`config.mk`:
```
export PLATFORM = ihp-sg13g2
export DESIGN_NAME = validatecount_sched
export DESIGN_NICKNAME = d
export VERILOG_FILES = /design/src/rtl/validatecount_sched.sv
export SDC_FILE = /design/constraint.sdc
export NUM_CORES = 1
export LEC_CHECK = 0
export ABC_AREA = 1
export ABC_CLOCK_PERIOD_IN_PS = 6900
export BUFFER_PORTS_ARGS = -buffer_cell sg13g2_buf_1
export CAP_MARGIN = 40
export CORE_MARGIN = 20
export CORE_UTILIZATION = 45
export DETAILED_ROUTE_END_ITERATION = 10
export MAX_ROUTING_LAYER = Metal4
export PLACE_DENSITY = 0.75
export SLEW_MARGIN = 5
export SYNTH_ARGS = -nofsm -noshare
export SYNTH_HDL_FRONTEND = slang
export SYNTH_SLANG_ARGS = --single-unit
```
`constraint.sdc`:
```
create_clock -name i_clk -period 6.9 [get_ports i_clk]
set_input_delay 1.38 -clock i_clk [delete_from_list [all_inputs] [get_ports i_clk]]
set_output_delay 1.38 -clock i_clk [all_outputs]
set_load 0.05 [all_outputs]
```
`src/rtl/validatecount_sched.sv`:
```
`default_nettype none
// ============================================================================
// Module   : validatecount_sched
// Purpose  : One shared hysteresis/validation engine serving NCH video-timing
//            measurement channels. Each channel posts a raw sample with a
//            strobe. A scheduler grants one pending channel per cycle into a
//            2-stage update pipeline. That pipeline keeps a reference value
//            and a confidence count for each channel. A channel's output
//            becomes valid once the count saturates at 2**NGB-1.
// Ports    : i_clk      system clock
//            i_reset    asynchronous, active-high reset
//            i_v        per-channel one-cycle sample strobe
//            i_val      channel k sample at [k*NBITS +: NBITS]
//            o_val      validated value per channel, same packing
//            o_locked   channel confidence saturated
//            o_overrun  1-cycle pulse: ungranted pending sample overwritten
//            o_busy     any channel pending or update stage occupied
// Options  : VALIDATE_FIXED_PRIO_EN - fixed priority (lowest index wins)
//            instead of round-robin arbitration.
// Revision : 1.0  initial release
// ============================================================================
module validatecount_sched #(
    parameter int NBITS = 16,
    parameter int NCH   = 4,
    parameter int NGB   = 3
) (
    input  logic                 i_clk,
    input  logic                 i_reset,
    input  logic [NCH-1:0]       i_v,
    input  logic [NCH*NBITS-1:0] i_val,
    output logic [NCH*NBITS-1:0] o_val,
    output logic [NCH-1:0]       o_locked,
    output logic [NCH-1:0]       o_overrun,
    output logic                 o_busy
);

    localparam int             c_cw      = (NCH > 1) ? $clog2(NCH) : 1;
    localparam logic [NGB-1:0] c_cnt_max = {NGB{1'b1}};

    // Pending sample per channel
    logic [NCH-1:0]   r_pend;
    logic [NBITS-1:0] r_pend_val [NCH];

    // Stage S1: granted sample on its way to the update engine
    logic             r_s1_v;
    logic [c_cw-1:0]  r_s1_ch;
    logic [NBITS-1:0] r_s1_val;

    // Per-channel validation state and outputs
    logic [NBITS-1:0] r_ref  [NCH];
    logic [NGB-1:0]   r_cnt  [NCH];
    logic [NBITS-1:0] r_oval [NCH];
    logic [NCH-1:0]   r_locked;
    logic [NCH-1:0]   r_overrun;

    // Grant
    logic             w_gnt_valid;
    logic [c_cw-1:0]  w_gnt_idx;
    logic [NCH-1:0]   w_gnt_onehot;
    logic [NCH-1:0]   w_search;

`ifdef VALIDATE_FIXED_PRIO_EN
    always_comb begin
        w_search = r_pend;
    end
`else
    logic [c_cw-1:0] r_last;
    logic [NCH-1:0]  w_mask;

    // Round-robin: prefer pending channels above the last grant, otherwise
    // wrap around to the lowest pending channel.
    always_comb begin
        w_mask = '0;
        for (int k = 0; k < NCH; k++) begin
            w_mask[k] = (k > int'(r_last));
        end
        w_search = ((r_pend & w_mask) != '0) ? (r_pend & w_mask) : r_pend;
    end

    always_ff @(posedge i_clk or posedge i_reset) begin
        if (i_reset) begin
            // Start just below channel 0 so the first search begins at 0
            r_last <= c_cw'(NCH - 1);
        end else if (w_gnt_valid) begin
            r_last <= w_gnt_idx;
        end
    end
`endif

    always_comb begin
        w_gnt_valid  = |r_pend;
        w_gnt_idx    = '0;
        w_gnt_onehot = '0;
        for (int k = NCH - 1; k >= 0; k--) begin
            if (w_search[k]) begin
                w_gnt_idx = c_cw'(k);
            end
        end
        for (int k = 0; k < NCH; k++) begin
            w_gnt_onehot[k] = w_gnt_valid && (w_gnt_idx == c_cw'(k));
        end
    end

    // Capture, grant and overrun detection
    always_ff @(posedge i_clk or posedge i_reset) begin
        if (i_reset) begin
            r_pend    <= '0;
            r_overrun <= '0;
            r_s1_v    <= 1'b0;
            r_s1_ch   <= '0;
            r_s1_val  <= '0;
            for (int k = 0; k < NCH; k++) begin
                r_pend_val[k] <= '0;
            end
        end else begin
            r_s1_v   <= w_gnt_valid;
            r_s1_ch  <= w_gnt_idx;
            r_s1_val <= r_pend_val[w_gnt_idx];
            for (int k = 0; k < NCH; k++) begin
                // A strobe on the channel being granted keeps it pending
                // with the new value; the granted copy already left.
                if (i_v[k]) begin
                    r_pend_val[k] <= i_val[k*NBITS +: NBITS];
                    r_pend[k]     <= 1'b1;
                end else if (w_gnt_onehot[k]) begin
                    r_pend[k]     <= 1'b0;
                end
                r_overrun[k] <= i_v[k] & r_pend[k] & ~w_gnt_onehot[k];
            end
        end
    end

    // Update engine: next count/reference for the channel in S1
    logic [NGB-1:0]   w_cur_cnt;
    logic [NBITS-1:0] w_cur_ref;
    logic [NGB-1:0]   w_new_cnt;
    logic [NBITS-1:0] w_new_ref;

    always_comb begin
        w_cur_cnt = r_cnt[r_s1_ch];
        w_cur_ref = r_ref[r_s1_ch];
        w_new_cnt = w_cur_cnt;
        w_new_ref = w_cur_ref;
        if (w_cur_cnt == '0) begin
            w_new_ref = r_s1_val;
            w_new_cnt = NGB'(1);
        end else if (r_s1_val == w_cur_ref) begin
            if (w_cur_cnt != c_cnt_max) begin
                w_new_cnt = w_cur_cnt + 1'b1;
            end
        end else begin
            w_new_cnt = w_cur_cnt - 1'b1;
        end
    end

    always_ff @(posedge i_clk or posedge i_reset) begin
        if (i_reset) begin
            r_locked <= '0;
            for (int k = 0; k < NCH; k++) begin
                r_ref[k]  <= '0;
                r_cnt[k]  <= '0;
                r_oval[k] <= '0;
            end
        end else if (r_s1_v) begin
            r_cnt[r_s1_ch] <= w_new_cnt;
            r_ref[r_s1_ch] <= w_new_ref;
            // Locked tracks saturation exactly; the value only changes on
            // reaching saturation (new reference) or zero (cleared) and
            // otherwise keeps the last validated value.
            r_locked[r_s1_ch] <= (w_new_cnt == c_cnt_max);
            if (w_new_cnt == c_cnt_max) begin
                r_oval[r_s1_ch] <= w_new_ref;
            end else if (w_new_cnt == '0) begin
                r_oval[r_s1_ch] <= '0;
            end
        end
    end

    generate
        for (genvar k = 0; k < NCH; k++) begin : g_pack
            assign o_val[k*NBITS +: NBITS] = r_oval[k];
        end
    endgenerate

    assign o_locked  = r_locked;
    assign o_overrun = r_overrun;
    assign o_busy    = (|r_pend) | r_s1_v;

endmodule
`default_nettype wire

```
==> Yosys cells after proc, flatten, opt, wreduce, memory -nomap -nowiden <==
Index checks and enable logic that the tools add are counted.
{ "classes": {"n_addsub": 2, "multipliers": 0, "div": 0, "magnitude_cmp": 8, "n_eq_ne": 6, "shifts": 0, "mux": 38, "n_bitwise": 18, "reduce_logical": 17} }
{ "op_table": {"columns": ["cell", "n"], "rows": [
  ["$bwmux 64", 2],
  ["$mux 64", 2],
  ["$mux 16", 6],
  ["$and 64x64->64", 1],
  ["$bmux 16 s2", 2],
  ["$not 64->64", 1],
  ["$demux 16 s2", 1],
  ["$mux 3", 6],
  ["$eq 16x16->1", 1],
  ["$bwmux 12", 1],
  ["$reduce_bool 2->1", 5],
  ["$mux 1", 9],
  ["$and 1x1->1", 8],
  ["$mux 2", 4],
  ["$bmux 3 s2", 1],
  ["$demux 3 s2", 1],
  ["$ge 3x3->1 const B", 2],
  ["$logic_and 1x1->1", 6],
  ["$logic_not 3->1", 2],
  ["$not 2->3", 2],
  ["$and 4x4->4", 1],
  ["$bwmux 4", 1],
  ["$eq 2x2->1 const B", 2],
  ["$gt 2x2->1 const A", 2],
  ["other kinds (17)", 20]
]} }
{ "totals": {"ff_bits": 237, "latchBits": 0, "ram_bits": 0, "rom_bits": 0, "input_bits": 70, "mem_count": 0} }

==> Logic depth before layout (Yosys ltp) <==
Gate-level depths: netlist of the first run.
{ "logic_depth": {"depth_word": 12, "mapped_depth": 22, "ltp_nobuf": 18} }

==> Worst setup path after synthesis of the first run <==
No wires, ideal clock.
{ "synth_timing": {"path_type": "register to output", "from": "register r_pend[3]", "to": "output port o_busy", "arrival_ns": 0.711, "setup_slack_ns": 4.809, "path_stages_with_launch": 5, "cell_sequence": "dfrbpq_1 -> nor2_1 -> inv_1 -> nor3_1 -> nand2_1"} }
{ "synth_via": {"elab_chain_len": 2} }
{ "synth_lines": {"columns": ["element", "line", "source"], "rows": [
  ["start, declared", "41", "logic [NCH-1:0] r_pend;"],
  ["start signal, assigned", "107", "r_pend <= '0;"],
  ["start signal, assigned by index", "124", "r_pend[k] <= 1'b1;"],
  ["start signal, assigned by index", "126", "r_pend[k] <= 1'b0;"],
  ["$reduce_or 4->1", "187", "assign o_busy = (|r_pend) | r_s1_v;"],
  ["$or 1x1->1", "187", null],
  ["end, declared", "34", "output logic o_busy"]
]} }
No other way between the ends.

==> Worst setup path after layout of the first run <==
{ "layout_timing": {"from": "register r_s1_ch[0]", "to": "register r_oval, in the netlist o_val[0]"} }
{ "layout_via": {"elab_chain_len": 11, "elab_cells_between_ends": 30} }
{ "layout_lines": {"columns": ["element", "line", "source"], "rows": [
  ["start, declared", "46", "logic [c_cw-1:0] r_s1_ch;"],
  ["start signal, assigned", "117", "r_s1_ch <= w_gnt_idx;"],
  ["$not 2->3 (not written as such) *", null, null],
  ["$bmux 3 s2", "140", "w_cur_cnt = r_cnt[r_s1_ch];"],
  ["$mux 3 (not written as such) (2 in a row)", "140", null],
  ["$add 3x1->3 or $ne 3x3->1 (tied branches)", "149, 148", null],
  ["$mux 3", "148", "if (w_cur_cnt != c_cnt_max) begin"],
  ["$mux 3", "147", "end else if (r_s1_val == w_cur_ref) begin"],
  ["$mux 3", "144", "if (w_cur_cnt == '0) begin"],
  ["$eq 3x3->1 or $logic_not 3->1 (tied branches)", "171, 173", null],
  ["$reduce_bool 2->1 (no source line)", null, null],
  ["$reduce_and 2->1 (no source line)", null, null],
  ["end signal, assigned by index", "172", "r_oval[r_s1_ch] <= w_new_ref;"],
  ["end, declared", "52", "logic [NBITS-1:0] r_oval [NCH];"]
]} }
Every way passes the cells marked *; elsewhere a longest branch is shown, timed or not. The select of a mux whose other input is x is not followed.
A chain may end at the register's enable or synchronous reset.

==> results of run 1 <==
path summary, 6_finish.rpt:
check / start / endpoint / slack (ns) / depth (start not counted)
hold / removal: r_pend_val[53] / r_pend_val[53] / 0.29 / 2
setup / recovery: r_s1_ch[0] / o_val[0] / 3.73 / 23
min in group asynchronous: i_reset / o_val[4] / 1.41 / 2
max in group asynchronous: i_reset / r_ref[40] / 4.15 / 8
setup reg to reg: r_s1_ch[0] / o_val[0] / 3.73 / 23
hold reg to reg: r_pend_val[53] / r_pend_val[53] / 0.29 / 2
stage by stage:
step	utilization, %	std cells	power (W)
2_1_floorplan	-	1333	0.00384
4_1_cts	51.5	1579	0.00535
5_1_grt	51.5	1579	0.00564
3_5_place_dp	47.9	1537	0.00418
6_report	51.5	1579	0.00536
3_3_place_gp	47.9	1537	0.00413
report_power, final:
group,internal [W],switching [W]
clock,0.000778,0.000392
sequential,0.00236,0.000145
combinational,0.000509,0.00117
metal layers:
metal   wire length, um  track usage, %
Metal5                0               -
Metal4             1480           0.249
Metal3            20200            14.1
Metal2            22000            20.6
cell families (layout without fill, tap and decap cells):
kind of cell | count (synthesis) | count (layout) | share of synthesized area (%)
compound gates | 182 | 182 | 7.89
xor+xnor | 6 | 6 | 0.406
buf+inv | 163 | 409 | 6.96
flops | 237 | 237 | 54.2
mux | 49 | 49 | 4.15
simple gates | 696 | 696 | 26.4
state kept, by name (all words and copies together), names as in the netlist:
name / cells
o_locked: 4
o_val: 64
r_pend_val: 64
r_pend: 4
r_cnt: 12
r_s1_v: 1
o_overrun: 4
r_last: 2
r_ref: 64
r_s1_val: 16
r_s1_ch: 2
final cells by class:
| class | count | area [sq um] | area share (%) |
|---|---|---|---|
| sequential | 237 | 11600 | 48.0 |
| clock buffer | 42 | 1690 | 6.98 |
| multi-input combinational | 933 | 8340 | 34.5 |
| timing repair buffer | 287 | 2080 | 8.61 |
| inverter | 80 | 463 | 1.91 |
placed cells by master, fill, tap and decap left out:
cell        n
mux2_1     49
buf_8      10
inv_8       1
nand2_2    56
nand2_1   384
nor2b_1    14
a221oi_1    1
inv_1      75
buf_1     287
buf_16     32
nand2b_1    5
nand3_1    27
xnor2_1     6
a21o_1      1
nor3_1      7
inv_2       2
nand4_1    65
dfrbpq_1  237
o21ai_1    62
nor2_2     12
a22oi_1    18
nor2b_2     6
and3_1      1
a21oi_1   100
inv_4       2
nor2_1    119
worst min-delay path, delay by kind of cell, from the launching register on:
kind | cells | cell delay [ns]
DFF | 1 | 0.17
AOI/OAI and AO/OA | 1 | 0.05
buffers and inverters | 1 | 0.04
==> metrics.csv, run 1 <==
stage,metric,value,unit
layout,stdcell_area,24200,sq um
grt,grt_max_degree,9,
drt,drt_iter0_markers,581,
critical_path,crit_path_end_kind,flip-flop,
grt,antenna_found_initial,0,
timing,finalClockSkew,0.00957,ns
critical_path,cp.required,7.07,ns
drt,wl_per_cell,27.7,um
clocking,postCtsSetupBuffers,0,
drt,drt_wl_total,43700,um
critical_path,critPathArrivalTime,3.34,ns
layout,fillers,2641,
layout,area.growth.synth_to_final,12.8,%
clocking,htreeDepth,3,
clocking,root_buffer,buf_8,
clocking,postCtsResizedCells,0,
pwr,peakVddDrop,5.12,mV
synth,yosys-top-cells-area,"dfrbpq_1 (54%), nand2_1 (13%), a21oi_1 (4.2%), mux2_1 (4.1%), nor2_1 (4.0%)",
timing,finalSetupTns,0,ns
pwr,leakage,1560,nW
critical_path,cp_common_cell,buf_1,
synth,synthTopCellsByCount,"nand2_1 (384), dfrbpq_1 (237), nor2_1 (119), a21oi_1 (100), inv_1 (75)",
timing,finalSetupViolations,0,
critical_path,critPathSlowestCell,buf_1,
clocking,cts_buffer_depth,3,
critical_path,cp_num_buf_inv,9,
critical_path,worstPathCellList,buf_1 -> buf_1 -> nand2_2 -> buf_1 -> nor2b_2 -> inv_1 -> nand2_1 -> nor2_2 -> nand2_2 -> nand2_1 -> nor2_1 -> nand2_1 -> nor2_2 -> nand2_2 -> nor2b_2 -> inv_4 -> nand2_2 -> buf_1 -> buf_1 -> buf_1 -> buf_1 -> nand4_1 -> nand2_1,
synth,synth-main-ff-cell,dfrbpq_1,
floorplanning,fp-row-count,57,
drt,ant_nets,0,
grt,grt_pass1_vias,9970,
critical_path,crit_fanout,8,
placed_design,place_congestion,0.698,
synth,yosys.area.top_type,dfrbpq_1,
timing,fin_crit,3.17,ns
timing,rsz0062_at_grt,no,
layout,drive_gt1_share,7.66,%
floorplanning,core,47000,sq um
floorplanning,die_w,258,um
layout,diodes,0,
synth,synth_top_area_share,54.2,%
synth,syn_avg_cell_area,16.1,sq um
placed_design,hpwl,34400,um
timing,hold_viol,0,
clocking,clock-sinks,237,
placed_design,dp_slack,3.81,ns
floorplanning,taps,0,
clocking,cts_tree,built,
job,drv_cap,0,
floorplanning,num_io_pins,143,
timing,max_slew_margin,82.5,%
timing,tightestPinTransition,0.438,ns
floorplanning,die_area,66700,sq um
synth,yosys_warnings,1,
grt,grt_use_total,11.8,%
pwr,p_per_area,222,nW/um^2
synth,ys_ff_latch,237,
synth,synth_cells,1333,
floorplanning,chipHeight,258,um
timing,fin_crit_sh,45.9,%
clocking,numCtsBuffers,39,
timing,max_freq,0.316,GHz
synth,seq_area_frac_synth,54.2,%
clocking,clkTransAtPathRegs,0.02,ns
synth,ys_types,28,
layout,nNetsFinal,1648,
outcome,run_status,"complete, no violations",
placed_design,placed_area,22500,sq um
drt,dr.pass1.iters,4,
timing,drv_fanout,0,
synth,netlist_area,21400,sq um
critical_path,cp_top_family,buffers and inverters,
critical_path,crit_path_max_incr_delay,0.25,ns
grt,overflow,0,
synth,yosysMostFrequentCell,nand2_1,
critical_path,path_class,flip-flop to flip-flop,
floorplanning,initial_core_util,45.7,%
placed_design,io_buffers,142,
timing,worst_slack,3.73,ns
synth,syn_nets,1403,
drt,viasPerCell,6.25,
grt,grt_pass1_wl,67800,um
critical_path,cp-start-kind,flip-flop,
clocking,clock_latency,0.29,ns
drt,num_vias,9865,
timing,drv_slew,0,
drt,drc,0,
hold_path,hold_path_class,flip-flop to flip-flop,
clocking,hold_buffers,0,
timing,holdWs,0.293,ns
(Power assumes the default switching activity.)
==> run 2: changes to the inputs <==
--- a/config.mk
+++ b/config.mk
@@ -5,8 +5,8 @@
 export SDC_FILE = /design/constraint.sdc
 export NUM_CORES = 1
 export LEC_CHECK = 0
-export ABC_AREA = 1
-export ABC_CLOCK_PERIOD_IN_PS = 6900
+export ABC_AREA = 0
+export ABC_CLOCK_PERIOD_IN_PS = 3200
 export BUFFER_PORTS_ARGS = -buffer_cell sg13g2_buf_1
 export CAP_MARGIN = 40
 export CORE_MARGIN = 20
==> constraint.sdc (replaced) <==
create_clock -name i_clk -period 3.2 [get_ports i_clk]
set_input_delay 0.64 -clock i_clk [delete_from_list [all_inputs] [get_ports i_clk]]
set_output_delay 0.64 -clock i_clk [all_outputs]
set_load 0.05 [all_outputs]
==> metrics.csv, run 2 <==
stage,metric,value,unit,change
drt,drc,0,,unchanged
layout,area.growth.synth_to_final,12.7,%,about the same
drt,wl_per_cell,31.3,um,+13%
layout,nNetsFinal,1283,,-22%
timing,drv_fanout,0,,unchanged
synth,synth_top_area_share,56.1,%,+1.9 points
clocking,root_buffer,buf_8,,
pwr,peakVddDrop,8.46,mV,+65%
timing,finalSetupTns,0,ns,unchanged
timing,fin_crit_sh,83.4,%,+38 points
critical_path,r2r-start,r_s1_ch[0],,
hold_path,hold_path_class,flip-flop to flip-flop,,
hold_path,min_from,r_cnt[7],,
critical_path,ff2ff_setup_slack,0.53,ns,-3.20 ns
critical_path,r2r_end,o_val[16],,
clocking,clock_latency,0.30,ns,about the same
placed_design,dp_slack,0.540,ns,-3.27 ns
clocking,hold_buffers,0,,unchanged
timing,rsz0062_at_grt,no,,
timing,finalClockSkew,0.00863,ns,-0.000939 ns
grt,antenna_found_initial,0,,unchanged
floorplanning,core,45300,sq um,-3.5%
drt,ant_nets,0,,unchanged
critical_path,crit_path_end_kind,flip-flop,,
layout,drive_gt1_share,4.45,%,-3.2 points
synth,yosys.area.top_type,dfrbpq_1,,
drt,drt_wl_total,38000,um,-13%
synth,synth_cells,1000,,-25%
layout,seq_area,11600,sq um,unchanged
synth,ys_ff_latch,237,,unchanged
layout,final_cells,1214,,-23%
placed_design,hpwl,29500,um,-14%
grt,grt_use_total,10.6,%,-1.2 points
clocking,postCtsSetupBuffers,0,,unchanged
placed_design,dp.cells,1172,,-24%
layout,fillers,2418,,-8.4%
drt,viasPerCell,6.68,,+7.0%
timing,finalSetupViolations,0,,unchanged
critical_path,worstPathCellList,buf_1 -> mux4_1 -> or2_1 -> a221oi_1 -> nor2b_1 -> buf_1 -> buf_2 -> buf_1 -> o21ai_1 -> nand3_1,,
clocking,postCtsResizedCells,0,,unchanged
critical_path,cp_top_family,buffers and inverters,,
grt,overflow,0,,unchanged
drt,num_vias,8115,,-18%
timing,fin_crit,2.67,ns,-0.498 ns
critical_path,cp-start-kind,flip-flop,,
grt,grt_pass1_vias,8289,,-17%
pwr,p_per_area,482,nW/um^2,+120%
synth,synthTopCellsByCount,"dfrbpq_1 (237), mux2_1 (174), nand3_1 (134), nand2_1 (91), o21ai_1 (79)",,
critical_path,cp_num_cells,10,,-57%
synth,syn_avg_cell_area,20.7,sq um,+29%
grt,grt_pass1_wl,58500,um,-14%
synth,yosys_warnings,1,,unchanged
clocking,numCtsBuffers,39,,unchanged
clocking,htreeDepth,3,,unchanged
clocking,cts_buffer_depth,3,,unchanged
hold_path,hold_end,r_cnt[7],,
layout,final_cell_mix,"buf_1 (263), dfrbpq_1 (237), mux2_1 (174)",,
timing,tightestPinTransition,0.447,ns,+0.00892 ns
synth,seq_area_frac_synth,56.1,%,+1.9 points
layout,multi_input_area,8020,sq um,-3.8%
critical_path,ff2ff_path_depth,10,,-57%
layout,diodes,0,,unchanged
pwr,leakage,1540,nW,-1.3%
critical_path,crit_fanout,8,,unchanged
critical_path,crit_path_max_incr_delay,0.39,ns,+0.14 ns
outcome,run_status,"complete, no violations",,
floorplanning,die_area,64800,sq um,-2.9%
synth,synth-main-ff-cell,dfrbpq_1,,
placed_design,io_buffers,142,,unchanged
critical_path,cp_num_buf_inv,4,,-5
floorplanning,initial_core_util,45.7,%,about the same
floorplanning,die_w,255,um,-1.5%
critical_path,path_class,flip-flop to flip-flop,,
hold_path,whs_path_depth,2,,unchanged
timing,drv_slew,0,,unchanged
timing,max_freq,0.375,GHz,+19%
synth,syn_nets,1070,,-24%
critical_path,critPathArrivalTime,2.84,ns,-0.50 ns
synth,yosysMostFrequentCell,dfrbpq_1,,
synth,yosys-top-cells-area,"dfrbpq_1 (56%), mux2_1 (15%), nand3_1 (5.9%), o21ai_1 (3.5%), nand2_1 (3.2%)",,
floorplanning,fp-row-count,56,,-1.8%
drt,dr.pass1.iters,4,,unchanged
synth,ys_types,30,,+7.1%
layout,final_common_cell,buf_1,,
timing,worst_slack,0.531,ns,-3.20 ns
timing,max_slew_margin,82.2,%,-0.36 points
clocking,clkTransAtPathRegs,0.03,ns,about the same
clocking,cts_tree,built,,
grt,grt_max_degree,9,,unchanged
critical_path,cp.required,3.37,ns,-3.70 ns
floorplanning,num_io_pins,143,,unchanged
critical_path,critPathSlowestCell,a221oi_1,,
pwr,totalPowerFinal,0.0112,W,+110%
clocking,clock-sinks,237,,unchanged
floorplanning,chipHeight,255,um,-1.5%
placed_design,place_congestion,0.694,,-0.57%
floorplanning,taps,0,,unchanged
synth,netlist_area,20700,sq um,-3.4%
job,drv_cap,0,,unchanged
drt,drt_iter0_markers,376,,-35%
critical_path,cp_common_cell,buf_1,,
timing,hold_viol,0,,unchanged
## run 2: tightest hold or removal path, cell delays in order, from the launching register on
cell,delay (ns)
dfrbpq_1,0.18
nand2_1,0.04
o21ai_1,0.04
## run 2: final cells by class
cell class,instances,area share [%]
Multi-Input combinational cell,655,34.3
Clock buffer,42,7.23
Inverter,12,0.288
Timing Repair Buffer,268,8.39
Sequential cell,237,49.7
## run 2: worst max-delay path by stage
stage,from,endpoint,slack [ns]
floorplan,i_reset,o_locked[0],0.32
global placement,r_s1_ch[0],o_val[35],0.70
detailed placement,r_s1_ch[0],o_val[16],0.54
CTS,r_s1_ch[0],o_val[16],0.54
global route,r_s1_ch[0],o_val[16],0.31
finish,r_s1_ch[0],o_val[16],0.53
## run 2: cell families (layout without fill, tap and decap cells)
group,count (synthesis),after routing,synth area share (%)
XOR/XNOR,18,18,1.26
multiplexers,190,190,18.2
flip-flops,237,237,56.1
AO/OA/AOI/OAI,128,128,5.81
buffers and inverters,108,322,5.21
AND/OR/NAND/NOR,319,319,13.5
## run 2: power by group
group          switching (W)  internal (W)
Sequential          0.000295       0.00500
Combinational        0.00183       0.00160
Clock               0.000842       0.00168
Total                0.00296       0.00827
## run 2: per-layer routing
metal	vias up	routed length, um	track usage (%)
Metal1	4137	-	-
Metal2	3750	18600	18.1
Metal3	228	18100	13.0
Metal4	0	1300	0.114
Metal5	-	0	-
## run 2: stage by stage
step                      area [sq um]  utilization (%)  hold slack, ns
after floorplan                  20700                -           0.262
after global placement           21600             47.8           0.273
after detailed placement         21700             47.8           0.284
after CTS                        23300             51.5           0.291
after global routing             23300             51.5           0.299
final                            23300             51.5           0.294
==> run 3: changes to the inputs <==
--- a/config.mk
+++ b/config.mk
@@ -6,7 +6,7 @@
 export NUM_CORES = 1
 export LEC_CHECK = 0
 export ABC_AREA = 0
-export ABC_CLOCK_PERIOD_IN_PS = 3200
+export ABC_CLOCK_PERIOD_IN_PS = 2800
 export BUFFER_PORTS_ARGS = -buffer_cell sg13g2_buf_1
 export CAP_MARGIN = 40
 export CORE_MARGIN = 20
==> constraint.sdc (replaced) <==
create_clock -name i_clk -period 2.8 [get_ports i_clk]
set_input_delay 0.56 -clock i_clk [delete_from_list [all_inputs] [get_ports i_clk]]
set_output_delay 0.56 -clock i_clk [all_outputs]
set_load 0.05 [all_outputs]
==> metrics.csv, run 3 (synthesized netlist as in run 2, its figures left out) <==
stage,metric,value,unit,change
critical_path,r2r-start,r_s1_ch[1],,
drt,dr.pass1.iters,5,,+1
clocking,cts_tree,built,,
timing,tightestPinTransition,0.457,ns,+0.0106 ns
grt,grt_pass1_wl,58000,um,-0.81%
clocking,clkTransAtPathRegs,0.02,ns,about the same
critical_path,ff2ff_setup_slack,0.33,ns,-0.20 ns
pwr,p_per_area,550,nW/um^2,+14%
floorplanning,die_area,64800,sq um,unchanged
clocking,root_buffer,buf_8,,
timing,holdWs,0.286,ns,-0.00863 ns
floorplanning,num_io_pins,143,,unchanged
layout,area.growth.synth_to_final,12.7,%,about the same
layout,drive_gt1_share,4.37,%,-0.082 points
timing,finalClockSkew,0.0100,ns,+0.00138 ns
layout,multi_input_area,8020,sq um,unchanged
pwr,p_clk_share,22.4,%,about the same
clocking,clock_latency,0.29,ns,about the same
placed_design,place_congestion,0.702,,+1.1%
critical_path,ff2ff_path_depth,10,,unchanged
drt,drt_iter0_markers,382,,+1.6%
timing,fin_crit_sh,88.2,%,+4.8 points
pwr,switching_share,26.4,%,+0.034 points
floorplanning,core,45300,sq um,unchanged
floorplanning,taps,0,,unchanged
timing,finalSetupTns,0,ns,unchanged
pwr,switchingPower,0.00339,W,+14%
layout,nNetsFinal,1283,,unchanged
timing,max_freq,0.405,GHz,+8.1%
grt,grt_use_total,10.5,%,-0.17 points
hold_path,hold_path_class,flip-flop to flip-flop,,
placed_design,hpwl,28900,um,-2.1%
grt,gr-usage-metal4,0.261,%,+0.15 points
clocking,hold_buffers,0,,unchanged
drt,drt_wl_total,37400,um,-1.5%
grt,busiest_layer,Metal2,,
layout,diodes,0,,unchanged
drt,drc,0,,unchanged
grt,antenna_found_initial,0,,unchanged
clocking,clock-sinks,237,,unchanged
job,drv_cap,0,,unchanged
layout,fillers,2363,,-2.3%
pwr,peakVddDrop,12.0,mV,+41%
critical_path,r2r_end,o_val[34],,
grt,grt_pass1_vias,8273,,-0.19%
clocking,postCtsResizedCells,0,,unchanged
placed_design,dp.cells,1172,,unchanged
timing,max_slew_margin,81.8,%,-0.42 points
pwr,comb_power_share,30.6,%,about the same
layout,final_cell_mix,"buf_1 (264), dfrbpq_1 (237), mux2_1 (174)",,
floorplanning,die_w,255,um,unchanged
clocking,htreeDepth,3,,unchanged
clocking,numCtsBuffers,39,,unchanged
critical_path,cp.required,2.96,ns,-0.41 ns
outcome,run_status,"complete, no violations",,
grt,use_metal2,17.3,%,-0.79 points
layout,seq_area,11600,sq um,unchanged
layout,final_cells,1214,,unchanged
critical_path,cp-start-kind,flip-flop,,
critical_path,crit_path_end_kind,flip-flop,,
grt,grt_max_degree,9,,unchanged
critical_path,path_class,flip-flop to flip-flop,,
layout,utilization,51.5,%,about the same
critical_path,critPathArrivalTime,2.63,ns,-0.21 ns
critical_path,crit_end,o_val[34],,
timing,fin_crit,2.47,ns,-0.200 ns
critical_path,crit_fanout,8,,unchanged
layout,final_common_cell,buf_1,,
drt,num_vias,7961,,-1.9%
pwr,leakage,1550,nW,+0.79%
timing,rsz0062_at_grt,no,,
pwr,internal_power,0.00945,W,+14%
grt,overflow,0,,unchanged
timing,drv_slew,0,,unchanged
placed_design,io_buffers,142,,unchanged
clocking,postCtsSetupBuffers,0,,unchanged
drt,wl_per_cell,30.8,um,-1.5%
critical_path,startpoint,r_s1_ch[1],,
drt,viasPerCell,6.56,,-1.9%
timing,finalSetupViolations,0,,unchanged
timing,drv_fanout,0,,unchanged
clocking,cts_buffer_depth,3,,unchanged
pwr,p_seq_share,47.0,%,about the same
timing,hold_viol,0,,unchanged
floorplanning,chipHeight,255,um,unchanged
drt,ant_nets,0,,unchanged
floorplanning,fp-row-count,56,,unchanged
grt,use_metal3,13.1,%,+0.079 points
floorplanning,initial_core_util,45.7,%,unchanged
## run 3: cell types whose count changed in the layout (fill, tap and decap cells not counted)
cell / before / now
buf_1: 263 / 264
buf_2: 4 / 3
## run 3: worst min path at each step
stage                           to  startpoint  depth (start not counted)  slack, ns
after floorplan           r_cnt[6]    r_cnt[6]                          2       0.26
after global placement    r_cnt[6]    r_cnt[6]                          2       0.27
after detailed placement  r_cnt[7]    r_cnt[7]                          2       0.28
after CTS                 r_cnt[7]    r_cnt[7]                          2       0.29
after global routing      r_cnt[7]    r_cnt[7]                          2       0.30
final                     r_cnt[6]    r_cnt[6]                          2       0.29
## run 3: per-layer routing
metal / wire (um) / vias to the layer above
Metal5: 0 / -
Metal1: - / 4132
Metal3: 18400 / 202
Metal2: 17700 / 3627
Metal4: 1310 / 0
## run 3: critical path, stage by stage (launching register included)
cell,delay [ns]
dfrbpq_1,0.32
buf_2,0.20
buf_1,0.19
mux4_1,0.20
xnor2_1,0.09
nand4_1,0.24
nor3_2,0.28
nand3_1,0.47
buf_1,0.22
nand3_1,0.06
nand3_1,0.07
## run 3: power groups by stage
stage,clock [W],sequential [W],combinational [W]
finish,0.00288,0.00604,0.00393
global placement,0,0.00606,0.00381
detailed placement,0,0.00608,0.00388
CTS,0.00291,0.00605,0.00392
floorplan,0,0.00599,0.00319
global route,0.00303,0.00610,0.00429
## run 3: metrics by stage
step	setup slack, ns	power [W]	instance area (sq um)
after floorplan	0.00198	0.00918	20700
after global routing	0.0920	0.0134	23300
after global placement	0.457	0.00988	21700
after detailed placement	0.404	0.00996	21700
final	0.331	0.0128	23300
after CTS	0.383	0.0129	23300
## run 3: cell type report
type	count	area share (%)
timing repair buffer	268	8.39
multi-input combinational	655	34.4
clock buffer	42	7.23
sequential	237	49.7
inverter	12	0.288
